$ cat config.mk
export PLATFORM = asap7
export DESIGN_NAME = mem_arbiter
export DESIGN_NICKNAME = d
export VERILOG_FILES = /design/src/rtl/mem_arbiter.sv
export SDC_FILE = /design/constraint.sdc
export NUM_CORES = 1
export LEC_CHECK = 0
export ABC_AREA = 1
export BUFFER_PORTS_ARGS = -buffer_cell BUFx2_ASAP7_75t_R
export CAP_MARGIN = 30
export CORE_ASPECT_RATIO = 0.5
export CORE_UTILIZATION = 33
export CORNER = TC
export CTS_BUF_LIST = BUFx2_ASAP7_75t_R BUFx4_ASAP7_75t_R BUFx8_ASAP7_75t_R
export DETAILED_ROUTE_END_ITERATION = 10
export PLACE_DENSITY = 0.95
export RECOVER_POWER = 100
export SLEW_MARGIN = 0
export SYNTH_ARGS = -nofsm -noshare
export SYNTH_HDL_FRONTEND = slang
export SYNTH_SLANG_ARGS = --single-unit
$ cat constraint.sdc
# times in ps, capacitances in fF
create_clock -name clock -period 540 [get_ports clock]
set_input_delay 54 -clock clock [delete_from_list [all_inputs] [get_ports clock]]
set_output_delay 54 -clock clock [all_outputs]
set_load 1 [all_outputs]
$ cat src/rtl/mem_arbiter.sv
// mem_arbiter: shares one single-port, synchronous-read data memory between
// two requesters (m0 = CPU data port, m1 = debug/loader port).
//   - Combinational grant in the request cycle, round-robin on ties.
//   - A requester holding mX_lock keeps ownership for up to MAX_BURST grants
//     while the other side waits; after that the other side is forced in.
//   - Read data returns one cycle after the grant on the granting port.
// Ports:
//   clock, reset            : clock, synchronous active-high reset
//   mX_req/we/lock/addr/wdata : requester X access request (held until gnt)
//   mX_gnt                  : access accepted this cycle
//   mX_rvalid/rdata         : read return, one cycle after an accepted read
//   mem_en/we/addr/wdata    : memory command (zeros when idle)
//   mem_rdata               : memory read data, valid the cycle after a read
module mem_arbiter #(
  parameter int ADDR_WIDTH = 32,
  parameter int DATA_WIDTH = 32,
  parameter int MAX_BURST  = 4
) (
  input  logic                  clock,
  input  logic                  reset,
  input  logic                  m0_req,
  input  logic                  m0_we,
  input  logic                  m0_lock,
  input  logic [ADDR_WIDTH-1:0] m0_addr,
  input  logic [DATA_WIDTH-1:0] m0_wdata,
  output logic                  m0_gnt,
  output logic                  m0_rvalid,
  output logic [DATA_WIDTH-1:0] m0_rdata,
  input  logic                  m1_req,
  input  logic                  m1_we,
  input  logic                  m1_lock,
  input  logic [ADDR_WIDTH-1:0] m1_addr,
  input  logic [DATA_WIDTH-1:0] m1_wdata,
  output logic                  m1_gnt,
  output logic                  m1_rvalid,
  output logic [DATA_WIDTH-1:0] m1_rdata,
  output logic                  mem_en,
  output logic                  mem_we,
  output logic [ADDR_WIDTH-1:0] mem_addr,
  output logic [DATA_WIDTH-1:0] mem_wdata,
  input  logic [DATA_WIDTH-1:0] mem_rdata
);

  localparam int CW = $clog2(MAX_BURST) + 1;
  localparam logic [CW-1:0] MAXB = CW'(MAX_BURST);

  logic          last_q;        // id of the most recent grantee
  logic          owner_q;       // id of the locked owner
  logic          owner_valid_q;
  logic [CW-1:0] burst_cnt_q;   // grants to the current owner, saturates at MAX_BURST
  logic          rv0_q, rv1_q;  // read accepted last cycle

  logic          gnt0, gnt1, pick;
  logic          xfer, xid, xlock;
  logic [CW-1:0] burst_inc;

  // Arbitration. Reset forces all grants low so nothing reaches the memory.
  always_comb begin
    gnt0 = 1'b0;
    gnt1 = 1'b0;
    pick = 1'b0;
    if (!reset) begin
      if (m0_req && !m1_req) begin
        gnt0 = 1'b1;
      end else if (m1_req && !m0_req) begin
        gnt1 = 1'b1;
      end else if (m0_req && m1_req) begin
        if (owner_valid_q)
          pick = (burst_cnt_q < MAXB) ? owner_q : ~owner_q;
        else
          pick = ~last_q;
        gnt0 = ~pick;
        gnt1 = pick;
      end
    end
  end

  assign m0_gnt = gnt0;
  assign m1_gnt = gnt1;

  assign xfer  = gnt0 | gnt1;
  assign xid   = gnt1;
  assign xlock = gnt1 ? m1_lock : m0_lock;

  // Saturating: once at MAX_BURST the owner keeps winning only uncontended
  // cycles, and any contention rotates immediately.
  assign burst_inc = (burst_cnt_q == MAXB) ? burst_cnt_q : burst_cnt_q + CW'(1);

  // Memory command mux; all-zero when idle.
  always_comb begin
    mem_en    = xfer;
    mem_we    = 1'b0;
    mem_addr  = '0;
    mem_wdata = '0;
    if (gnt0) begin
      mem_we    = m0_we;
      mem_addr  = m0_addr;
      mem_wdata = m0_wdata;
    end else if (gnt1) begin
      mem_we    = m1_we;
      mem_addr  = m1_addr;
      mem_wdata = m1_wdata;
    end
  end

  always_ff @(posedge clock) begin
    if (reset) begin
      last_q        <= 1'b1;  // m0 wins the first tie
      owner_q       <= 1'b0;
      owner_valid_q <= 1'b0;
      burst_cnt_q   <= '0;
      rv0_q         <= 1'b0;
      rv1_q         <= 1'b0;
    end else begin
      rv0_q <= gnt0 & ~m0_we;
      rv1_q <= gnt1 & ~m1_we;
      if (xfer) begin
        last_q <= xid;
        if (xlock) begin
          burst_cnt_q   <= (owner_valid_q && owner_q == xid) ? burst_inc : CW'(1);
          owner_q       <= xid;
          owner_valid_q <= 1'b1;
        end else begin
          owner_valid_q <= 1'b0;
          burst_cnt_q   <= '0;
        end
      end else begin
        // A lock does not survive an idle cycle.
        owner_valid_q <= 1'b0;
        burst_cnt_q   <= '0;
      end
    end
  end

  assign m0_rvalid = rv0_q & ~reset;
  assign m1_rvalid = rv1_q & ~reset;
  assign m0_rdata  = m0_rvalid ? mem_rdata : '0;
  assign m1_rdata  = m1_rvalid ? mem_rdata : '0;

endmodule

* Yosys cells after proc, flatten, opt, wreduce, memory -nomap -nowiden *
Cells that the tools add are included.
W data, S select, Z words.

word-level totals
  register bits after elaboration = 8
  output and inout bits = 134

operators by class
  $lt $le $gt $ge = 1
  add/sub/neg operators = 1
  equality and inequality tests = 3
  bitwise logic cells = 14
  mux-type cells = 26
  reduce and logical (&&, ||, !) cells = 10

operators with widths
  cell                   number
  $mux W32               6
  $mux W1                20
  $not A1 Y1             9
  $and A1 B1 Y1          4
  $logic_and A1 B1 Y1    4
  $reduce_or A4 Y1       1
  $add A3 B1 Y3 const B  1
  $eq A3 B3 Y1 const B   1
  $lt A3 B3 Y1 const B   1
  $reduce_or A3 Y1       1
  $logic_not A1 Y1       2
  $ne A2 B2 Y1 const B   1
  $reduce_and A2 Y1      1
  $reduce_or A2 Y1       1
  $eq A1 B1 Y1           1
  $or A1 B1 Y1           1

* Logic depth before layout (Yosys ltp) *
Gate-level depths: netlist (run 1).

  word-level depth = 15
  depth in mapped cells = 8
  mapped depth without buffers = 8

* Worst setup path after synthesis (run 1) *
OpenSTA, ideal clock, no wires.

  kind = register to output
  from = register burst_cnt_q[2]
  to = output mem_addr[0]
  stages on the path, launching flop included = 7
  data required time = 486.0 ps
  slack = 263.2 ps
  arrival time = 222.8 ps
  cells stage by stage = DFFHQNx1 XOR2x1 AOI21x1 OA21x2 BUFx3 BUFx2 AO22x2

between the ends
  word-level cells in the longest chain between the ends = 13
  elaborated cells between the ends (all ways) = 18
  those cells by class = order compare (1); mux (16); bitwise (1)

RTL lines
  element                                line    text
  from (decl)                            50      logic [CW-1:0] burst_cnt_q;
  from (signal assigned)                 120     burst_cnt_q <= (owner_valid_q && owner_q == xid) ? burst_inc : CW'(1);
  $lt A3 B3 Y1 (*)                       69      pick = (burst_cnt_q < MAXB) ? owner_q : ~owner_q;
  $mux W1 (*)                            69
  $mux W1 (*)                            68      if (owner_valid_q)
  $mux W1 (*)                            67      end else if (m0_req && m1_req) begin
  $mux W1 (*)                            65      end else if (m1_req && !m0_req) begin
  $mux W1 (*)                            63      if (m0_req && !m1_req) begin
  $mux W1 (*)                            62      if (!reset) begin
  $mux W1 or $not A1 Y1 (tied branches)  67, 72
  $mux W1 (on tied branches)             65, 67
  $mux W1 (on tied branches)             63, 65
  $mux W1 (on tied branches)             62, 63
  $mux W32 or $mux W1 (tied branches)    99, 62
  $mux W32 (*)                           95      if (gnt0) begin
  to (decl)                              39      output logic [ADDR_WIDTH-1:0] mem_addr,

Mark *: on every way between the ends. The rest lies on a longest branch, timed or not. The select of a mux whose other input is x is not followed.

* Worst setup path after layout (run 1) *
  from = register burst_cnt_q[2]
  to = output mem_addr[18]

Same word-level chain as after synthesis.

==> results of run 1 <==
## metal layers
| layer | vias up | track usage (%) | share of wire [%] |
|---|---|---|---|
| M1 | 1299 | - | - |
| M2 | 1594 | 21.5 | 27 |
| M3 | 380 | 24.9 | 41 |
| M4 | 248 | 7.58 | 14 |
| M5 | 0 | 10.5 | 18 |
| M6 | 0 | 0 | 0 |
| M7 | - | 0 | 0 |
## flip-flops by register name, indices dropped and copies added, names as in the netlist
register / cells
last_q: 1
rv1_q: 1
rv0_q: 1
owner_valid_q: 1
owner_q: 1
burst_cnt_q: 3
## synth_stat cells, types with 2 or more instances
library cell	number	area, um2
AND2x2	66	5.77
AO22x2	37	5.39
AO22x1	28	3.67
BUFx2	15	1.09
INVx1	13	0.569
NOR2x1	9	0.787
AOI21x1	8	0.933
DFFHQNx1	8	2.33
BUFx3	4	0.350
NAND2x1	3	0.262
OAI21x1	3	0.350
BUFx6f	2	0.292
NOR3x1	2	0.321
XNOR2x2	2	0.321
## worst max path at each step
stage	startpoint	to	slack, ps	depth (start not counted)
6_report	burst_cnt_q[2]	mem_addr[18]	131	5
5_1_grt	burst_cnt_q[2]	mem_wdata[23]	124	5
4_1_cts	burst_cnt_q[2]	mem_addr[18]	129	6
3_5_place_dp	burst_cnt_q[2]	mem_addr[18]	177	6
3_3_place_gp	reset	mem_addr[18]	185	7
2_1_floorplan	burst_cnt_q[2]	mem_addr[0]	263	6
## critical path, cell delays in order (launching register included)
cell	delay, ps
DFFHQNx1	70
XOR2x1	36
AOI21x1	19
OA21x2	88
AO22x1	50
BUFx2	23
## power by group
| part | switching [mW] | internal [mW] | leakage, nW |
|---|---|---|---|
| Combinational | 0.0258 | 0.0380 | 44.4 |
| Clock | 0.00567 | 0.00992 | 0.358 |
| Sequential | 0.00107 | 0.0188 | 1.78 |
## kinds of logic (layout without fill, tap and decap cells)
| group | Yosys count | after routing |
|---|---|---|
| xor gates and xnor gates | 4 | 4 |
| buffers and inverters | 34 | 319 |
| DFF | 8 | 8 |
| and+or+nand+nor | 82 | 82 |
| AOI/OAI and AO/OA | 78 | 78 |
## layout make-up
type                            instances  share of cell area [%]
Clock buffer                            3                   0.682
Sequential cell                         8                    5.19
Tap cell                               42                    2.73
Multi-Input combinational cell        164                    40.8
Timing Repair Buffer                  303                    49.4
Inverter                               13                    1.27
==> results.yml, run 1 <==
placement:
  dp.cells: 529
  post-place-ws_ps: 177
  io_buffers: 301
  dpl.hpwl_um: 1150
  place_area_um2: 44.8
  place.gp.congestion: 0.598
clock_network:
  htreeDepth: 1
  cts_setup_buffers: 0
  cts_buffers: 3
  cts_num_sinks: 8
  clock_latency_ps: 46
  cts.path.max_buffers: 2
  hold_buffers: 0
  clkSlewWorstSetupHoldPaths_ps: 13
  cts_resized: 0
  root_buffer: "BUFx4"
  cts_tree: "built"
run:
  maxCapViolCount: 0
route:
  drc: 0
  dr_wl_m3_um: 523
  wl_m2_um: 345
  finalWirelength_um: 1280
  wl_m4_um: 179
  dr.pass1.iters: 4
  wl_per_cell_um: 2.39
  dr.first_iter.drc_count: 100
  vias: 3521
  ant_nets: 0
  viasPerCell: 6.61
synthesis:
  ys_types: 20
  synth_compound_area_share_pct: 45.4
  synth_fp_nets: 374
  synthAdderAreaFrac_pct: 0
  ys_seq_area_share_pct: 10.1
  synthXorXnorAreaFrac_pct: 2.83
  asyncSetResetFlopFracSynth_pct: 0
  postSynthCellCount: 206
  avgSynthCellArea_um2: 0.113
  yosys.area_share.simple_pct: 31.8
  synth_comb_area_leader: "compound AO/OA/AOI/OAI gates"
  synth_seq_cells: 8
  ys.flop_type: "DFFHQNx1"
  ys.warnings.count: 1
  netlist_area_um2: 23.2
pwr:
  ir_drop_mv: 0.938
  power_density_nw_per_um2: 2210
  p_total_mw: 0.0993
  p_leak_nw: 46.5
layout:
  final_common_cell: "BUFx2"
  stdcell_count: 533
  fillers: 393
  post-route-util_pct: 67.0
  register_area_um2: 2.33
  drive_gt1_share_pct: 81.3
  area_growth_pct: 93.5
  fin_nets: 661
  antenna-diode-count: 0
  multi_input_area_um2: 18.3
  layout_common_cells: "BUFx2, AND2x2, AO22x1, AO22x2, INVx1"
  design_area_um2: 44.9
setup_path:
  worst_ep_required_time_ps: 486
  arrival_ps: 355
  path_max_fanout: 67
  r2r-start: "burst_cnt_q[2]"
  cp-end-kind: "output port"
  cp-start-kind: "flip-flop"
  reg2reg_depth: 4
  crit_type: "reg -> out"
  reg2reg_to: "rv0_q"
  r2r_slack_ps: 246
timing:
  period_share_pct: 75.7
  skew_ps: 1.38
  max_freq_mhz: 2450
  holdWs_ps: 21.3
  final-max-slew-violation-count: 0
  finalSetupViolCount: 0
  slew-limit-headroom_pct: 35.6
  finalHoldViolCount: 0
  rsz0062_at_grt: "no"
  finalSetupTns_ps: 0
  worst_slew_pin_slew_ps: 206
  fin_crit_ps: 409
  fin_ws_ps: 131
global_route:
  grt_overflow: 0
  grt_max_degree: 68
  grt_usage_pct: 12.9
  grt_pass1_vias: 3546
  grt_pass1_wl_um: 1740
worst_hold_path:
  hold_path_depth: 2
  min_from: "m1_we"
  hp-class: "in -> reg"
  holdPathEnd: "rv1_q"
die:
  die-height_um: 7.93
  die_x_um: 13.9
  initial_utilization_pct: 34.6
  rows: 21
  dieArea_um2: 110
  coreArea_um2: 67.1
  ios: 302
status:
  status: "complete, no violations"
Power figures use the tool's default switching activity.
==> run 2: changes to the inputs <==
Settings changed: CORE_UTILIZATION 33 to 28, PLACE_DENSITY 0.95 to 0.88.
Clock period 540 ps to 342 ps, I/O delays scaled along.
==> results.yml, run 2 (synthesized netlist as in run 1, its figures left out) <==
timing:
  slew-limit-headroom_pct: 64.7
  rsz0062_at_grt: "no"
  worst_slew_pin_slew_ps: 113
  max_freq_mhz: 3010
  holdWs_ps: 15.4
  skew_ps: 1.05
  period_share_pct: 97.1
  finalSetupViolCount: 0
  finalHoldViolCount: 0
  fin_crit_ps: 332
  final-max-slew-violation-count: 0
  finalSetupTns_ps: 0
pwr:
  sw_frac_of_total_pct: 33.0
  p_leak_nw: 47.8
  seq_power_share_pct: 19.6
  clock_power_share_pct: 15.5
  power_density_nw_per_um2: 3500
  ir_drop_mv: 1.34
  internal_power_mw: 0.107
  power_frac_comb_pct: 64.9
  switchingPower_mw: 0.0526
layout:
  layout_common_cells: "BUFx2, AND2x2, AO22x2, AO22x1, INVx1"
  stdcell_count: 542
  antenna-diode-count: 0
  design_area_um2: 45.6
  area_growth_pct: 96.5
  register_area_um2: 2.33
  fillers: 446
  regMostFlops: "burst_cnt_q"
  fin_nets: 666
  multi_input_area_um2: 18.5
  drive_gt1_share_pct: 84.3
  largest_reg_flops: 3
  final_common_cell: "BUFx2"
placement:
  place.gp.congestion: 0.672
  place_area_um2: 45.3
  io_buffers: 301
  dp.cells: 538
  dpl.hpwl_um: 1180
die:
  initial_utilization_pct: 29.2
  ios: 302
  coreArea_um2: 79.5
  die_x_um: 14.9
  die-height_um: 8.44
  dieArea_um2: 126
  rows: 23
setup_path:
  path_max_fanout: 42
  worst_ep_required_time_ps: 308
  crit_type: "reg -> out"
  critPathMaxStageDelay_ps: 69
  path_cells: "XOR2x1 -> AOI21x1 -> AOI21x1 -> BUFx3 -> AO22x1 -> BUFx2"
  arrival_ps: 298
  slowest_stage: "DFFHQNx1"
  cp-end-kind: "output port"
  crit_top_cell: "AOI21x1"
  cp-start-kind: "flip-flop"
global_route:
  grt_usage_pct: 11.9
  grt_pass1_wl_um: 1840
  grt_pass1_vias: 3504
  grt_max_degree: 43
  grt_overflow: 0
route:
  viasPerCell: 6.73
  dr_wl_m3_um: 501
  wl_per_cell_um: 2.44
  drc: 0
  wl_m4_um: 169
  dr.first_iter.drc_count: 38
  vias: 3650
  ant_nets: 0
  dr.pass1.iters: 3
  wl_m2_um: 378
  finalWirelength_um: 1320
status:
  status: "complete, no violations"
clock_network:
  cts_tree: "built"
  root_buffer: "BUFx4"
  cts_num_sinks: 8
  cts_setup_buffers: 0
  htreeDepth: 1
  clock_latency_ps: 46
  clkSlewWorstSetupHoldPaths_ps: 13
  cts.path.max_buffers: 2
  cts_buffers: 3
run:
  maxCapViolCount: 0
worst_hold_path:
  hp-class: "in -> reg"
## run 2: cell count changes in the layout (fill, tap and decap cells not counted), sizes merged
cell	previous run	this run
BUF	306	311
## run 2: final timing paths
kind	start	to	slack (ps)	depth (start not counted)
setup / recovery	burst_cnt_q[2]	mem_wdata[9]	10	6
hold / removal	m0_we	rv0_q	15	3
setup reg to reg	burst_cnt_q[2]	burst_cnt_q[0]	63	7
hold reg to reg	burst_cnt_q[0]	burst_cnt_q[0]	70	2
## run 2: power by group through the flow
stage	clock (mW)	combinational, mW	sequential, mW
2_1_floorplan	0	0.0441	0.0318
3_3_place_gp	0	0.103	0.0319
3_5_place_dp	0	0.103	0.0320
4_1_cts	0.0250	0.104	0.0312
5_1_grt	0.0266	0.108	0.0313
6_report	0.0247	0.104	0.0312
## run 2: layer usage
metal	up-vias	global-route usage, %	share of wire (%)
M7	-	0	0
M6	0	0	0
M5	0	12.0	20
M4	281	6.11	13
M3	414	19.8	38
M2	1645	21.8	29
M1	1310	-	-
## run 2: worst max-delay path: cells and delay by family, from the launching register on
family	cells	cell delay (ps)
AO/OA/AOI/OAI	3	72
flip-flops	1	69
buffers and inverters	2	68
XOR/XNOR	1	35
## run 2: final cells by class
type                    count  area share, %
clock buffers               3          0.671
inverters                  13           1.25
multi-input cells         164           40.6
flip-flops and latches      8           5.12
well taps                  46           2.94
repair buffers            308           49.4
## run 2: what timing repair did
action	4_1_cts	5_1_grt
resized for setup	0	1
hold buffers	0	1
setup endpoints to repair	0	6
hold endpoints to repair	0	1
## run 2: per-stage QoR
step                utilization (%)  setup WS, ps  total power [mW]
finish                         57.4          10.1             0.159
global route                   57.4         0.375             0.166
CTS                            57.4          10.9             0.160
detailed placement             57.0          61.8             0.135
global placement               57.0          64.9             0.135
floorplan                         -          85.0            0.0759
==> run 3: changes to the inputs <==
Settings changed: PLACE_DENSITY 0.88 to 0.8.
==> results.yml, run 3 (synthesized netlist as in run 1, its figures left out) <==
layout:
  final_common_cell: "BUFx2"
  drive_gt1_share_pct: 83.3
  regMostFlops: "burst_cnt_q"
  layout_common_cells: "BUFx2, AND2x2, AO22x1, AO22x2, INVx1"
  antenna-diode-count: 0
  area_growth_pct: 98.8
  stdcell_count: 548
  largest_reg_flops: 3
  fillers: 473
  fin_nets: 672
clock_network:
  cts_num_sinks: 8
  cts_resized: 0
  cts_tree: "built"
  cts_buffers: 3
  root_buffer: "BUFx4"
  hold_buffers: 0
  clock_latency_ps: 46
  cts.path.max_buffers: 2
  htreeDepth: 1
  clkSlewWorstSetupHoldPaths_ps: 13
route:
  dr_wl_m3_um: 526
  wl_m4_um: 179
  drc: 0
  wl_m2_um: 384
  vias: 3686
  viasPerCell: 6.73
  dr.pass1.iters: 4
  ant_nets: 0
  wl_per_cell_um: 2.51
  finalWirelength_um: 1380
  dr.first_iter.drc_count: 64
pwr:
  power_density_nw_per_um2: 3500
  ir_drop_mv: 1.40
  switchingPower_mw: 0.0540
  internal_power_mw: 0.108
  sw_frac_of_total_pct: 33.4
  clock_power_share_pct: 15.5
  p_total_mw: 0.162
  power_frac_comb_pct: 65.2
  seq_power_share_pct: 19.3
  p_leak_nw: 48.7
setup_path:
  path_max_fanout: 14
  crit_type: "reg -> out"
  arrival_ps: 300
  worst_ep_required_time_ps: 308
  critPathMaxStageDelay_ps: 67
  reg2reg_depth: 7
  slowest_stage: "DFFHQNx1"
  crit_buf_inv: 2
  cp-end-kind: "output port"
  path_cells: "XOR2x1 -> AOI21x1 -> OA21x2 -> BUFx3 -> AO22x1 -> BUFx2"
  critPathTopFamily: "compound AO/OA/AOI/OAI gates"
  r2r_slack_ps: 76
  reg2reg_to: "burst_cnt_q[0]"
  cp-start-kind: "flip-flop"
  r2r-start: "owner_q"
die:
  coreArea_um2: 79.5
  dieArea_um2: 126
  rows: 23
  die-height_um: 8.44
  die_x_um: 14.9
  ios: 302
  initial_utilization_pct: 29.2
status:
  status: "complete, no violations"
worst_hold_path:
  min_from: "m1_we"
  holdPathEnd: "rv1_q"
  hold_path_depth: 2
  hp-class: "in -> reg"
placement:
  dp.cells: 539
  dpl.hpwl_um: 1220
  place.gp.congestion: 0.666
  io_buffers: 301
global_route:
  grt_overflow: 0
  grt_pass1_vias: 3545
  grt_max_degree: 51
  grt_usage_pct: 12.3
  grt_pass1_wl_um: 1880
timing:
  max_freq_mhz: 2990
  final-max-slew-violation-count: 0
  slew-limit-headroom_pct: 66.0
  finalSetupTns_ps: 0
  worst_slew_pin_slew_ps: 109
  holdWs_ps: 1.12
  skew_ps: 1.14
  finalHoldViolCount: 0
  period_share_pct: 97.8
  fin_crit_ps: 334
  rsz0062_at_grt: "no"
  finalSetupViolCount: 0
run:
  maxCapViolCount: 0
[run 3: cell count changes in the layout (fill, tap and decap cells not counted)]
| cell | before | now |
|---|---|---|
| BUFx6f | 0 | 2 |
| BUFx4f | 1 | 0 |
| AO22x2 | 37 | 31 |
| AO22x1 | 28 | 34 |
| OA21x2 | 1 | 2 |
| BUFx3 | 3 | 7 |
[run 3: per-layer routing]
metal | vias up | part of all wire (%) | track usage [%]
M3 | 435 | 38 | 21.3
M1 | 1323 | - | -
M5 | 0 | 21 | 12.4
M7 | - | 0 | 0
M4 | 269 | 13 | 5.68
M6 | 0 | 0 | 0
M2 | 1659 | 28 | 22.3
[run 3: cell type report]
| class | count | area, um2 | share of cell area, % |
|---|---|---|---|
| Inverter | 13 | 0.569 | 1.23 |
| Sequential cell | 8 | 2.33 | 5.06 |
| Clock buffer | 3 | 0.306 | 0.664 |
| Multi-Input combinational cell | 165 | 18.5 | 40.2 |
| Tap cell | 46 | 1.34 | 2.91 |
| Timing Repair Buffer | 313 | 23.1 | 50.0 |
[run 3: what timing repair did]
action	4_1_cts	5_1_grt
setup endpoints to repair	40	35
setup buffers	0	5
cloned	1	0
pin swaps	1	0
[run 3: worst max-delay path by stage]
stage / slack (ps) / startpoint / depth (start not counted) / to
after floorplan: 85 / burst_cnt_q[2] / 6 / mem_addr[0]
after global placement: 48 / burst_cnt_q[2] / 6 / mem_wdata[31]
after detailed placement: 43 / burst_cnt_q[2] / 6 / mem_addr[21]
after CTS: 5 / burst_cnt_q[2] / 6 / mem_wdata[31]
after global routing: 0.7 / burst_cnt_q[2] / 6 / mem_addr[21]
final: 8 / owner_q / 6 / mem_addr[21]
[run 3: metrics by stage]
stage	instance area, um2	util [%]	setup WS [ps]
global route	46.1	58.1	0.747
floorplan	23.2	-	85.0
global placement	45.5	57.2	47.6
finish	46.1	58.1	7.63
CTS	45.9	57.8	4.92
detailed placement	45.5	57.2	43.3
[run 3: power by group through the flow]
stage | clock (mW) | sequential, mW | combinational, mW
2_1_floorplan | 0 | 0.0318 | 0.0441
3_3_place_gp | 0 | 0.0320 | 0.104
3_5_place_dp | 0 | 0.0320 | 0.105
4_1_cts | 0.0247 | 0.0313 | 0.106
5_1_grt | 0.0256 | 0.0313 | 0.110
6_report | 0.0250 | 0.0313 | 0.105
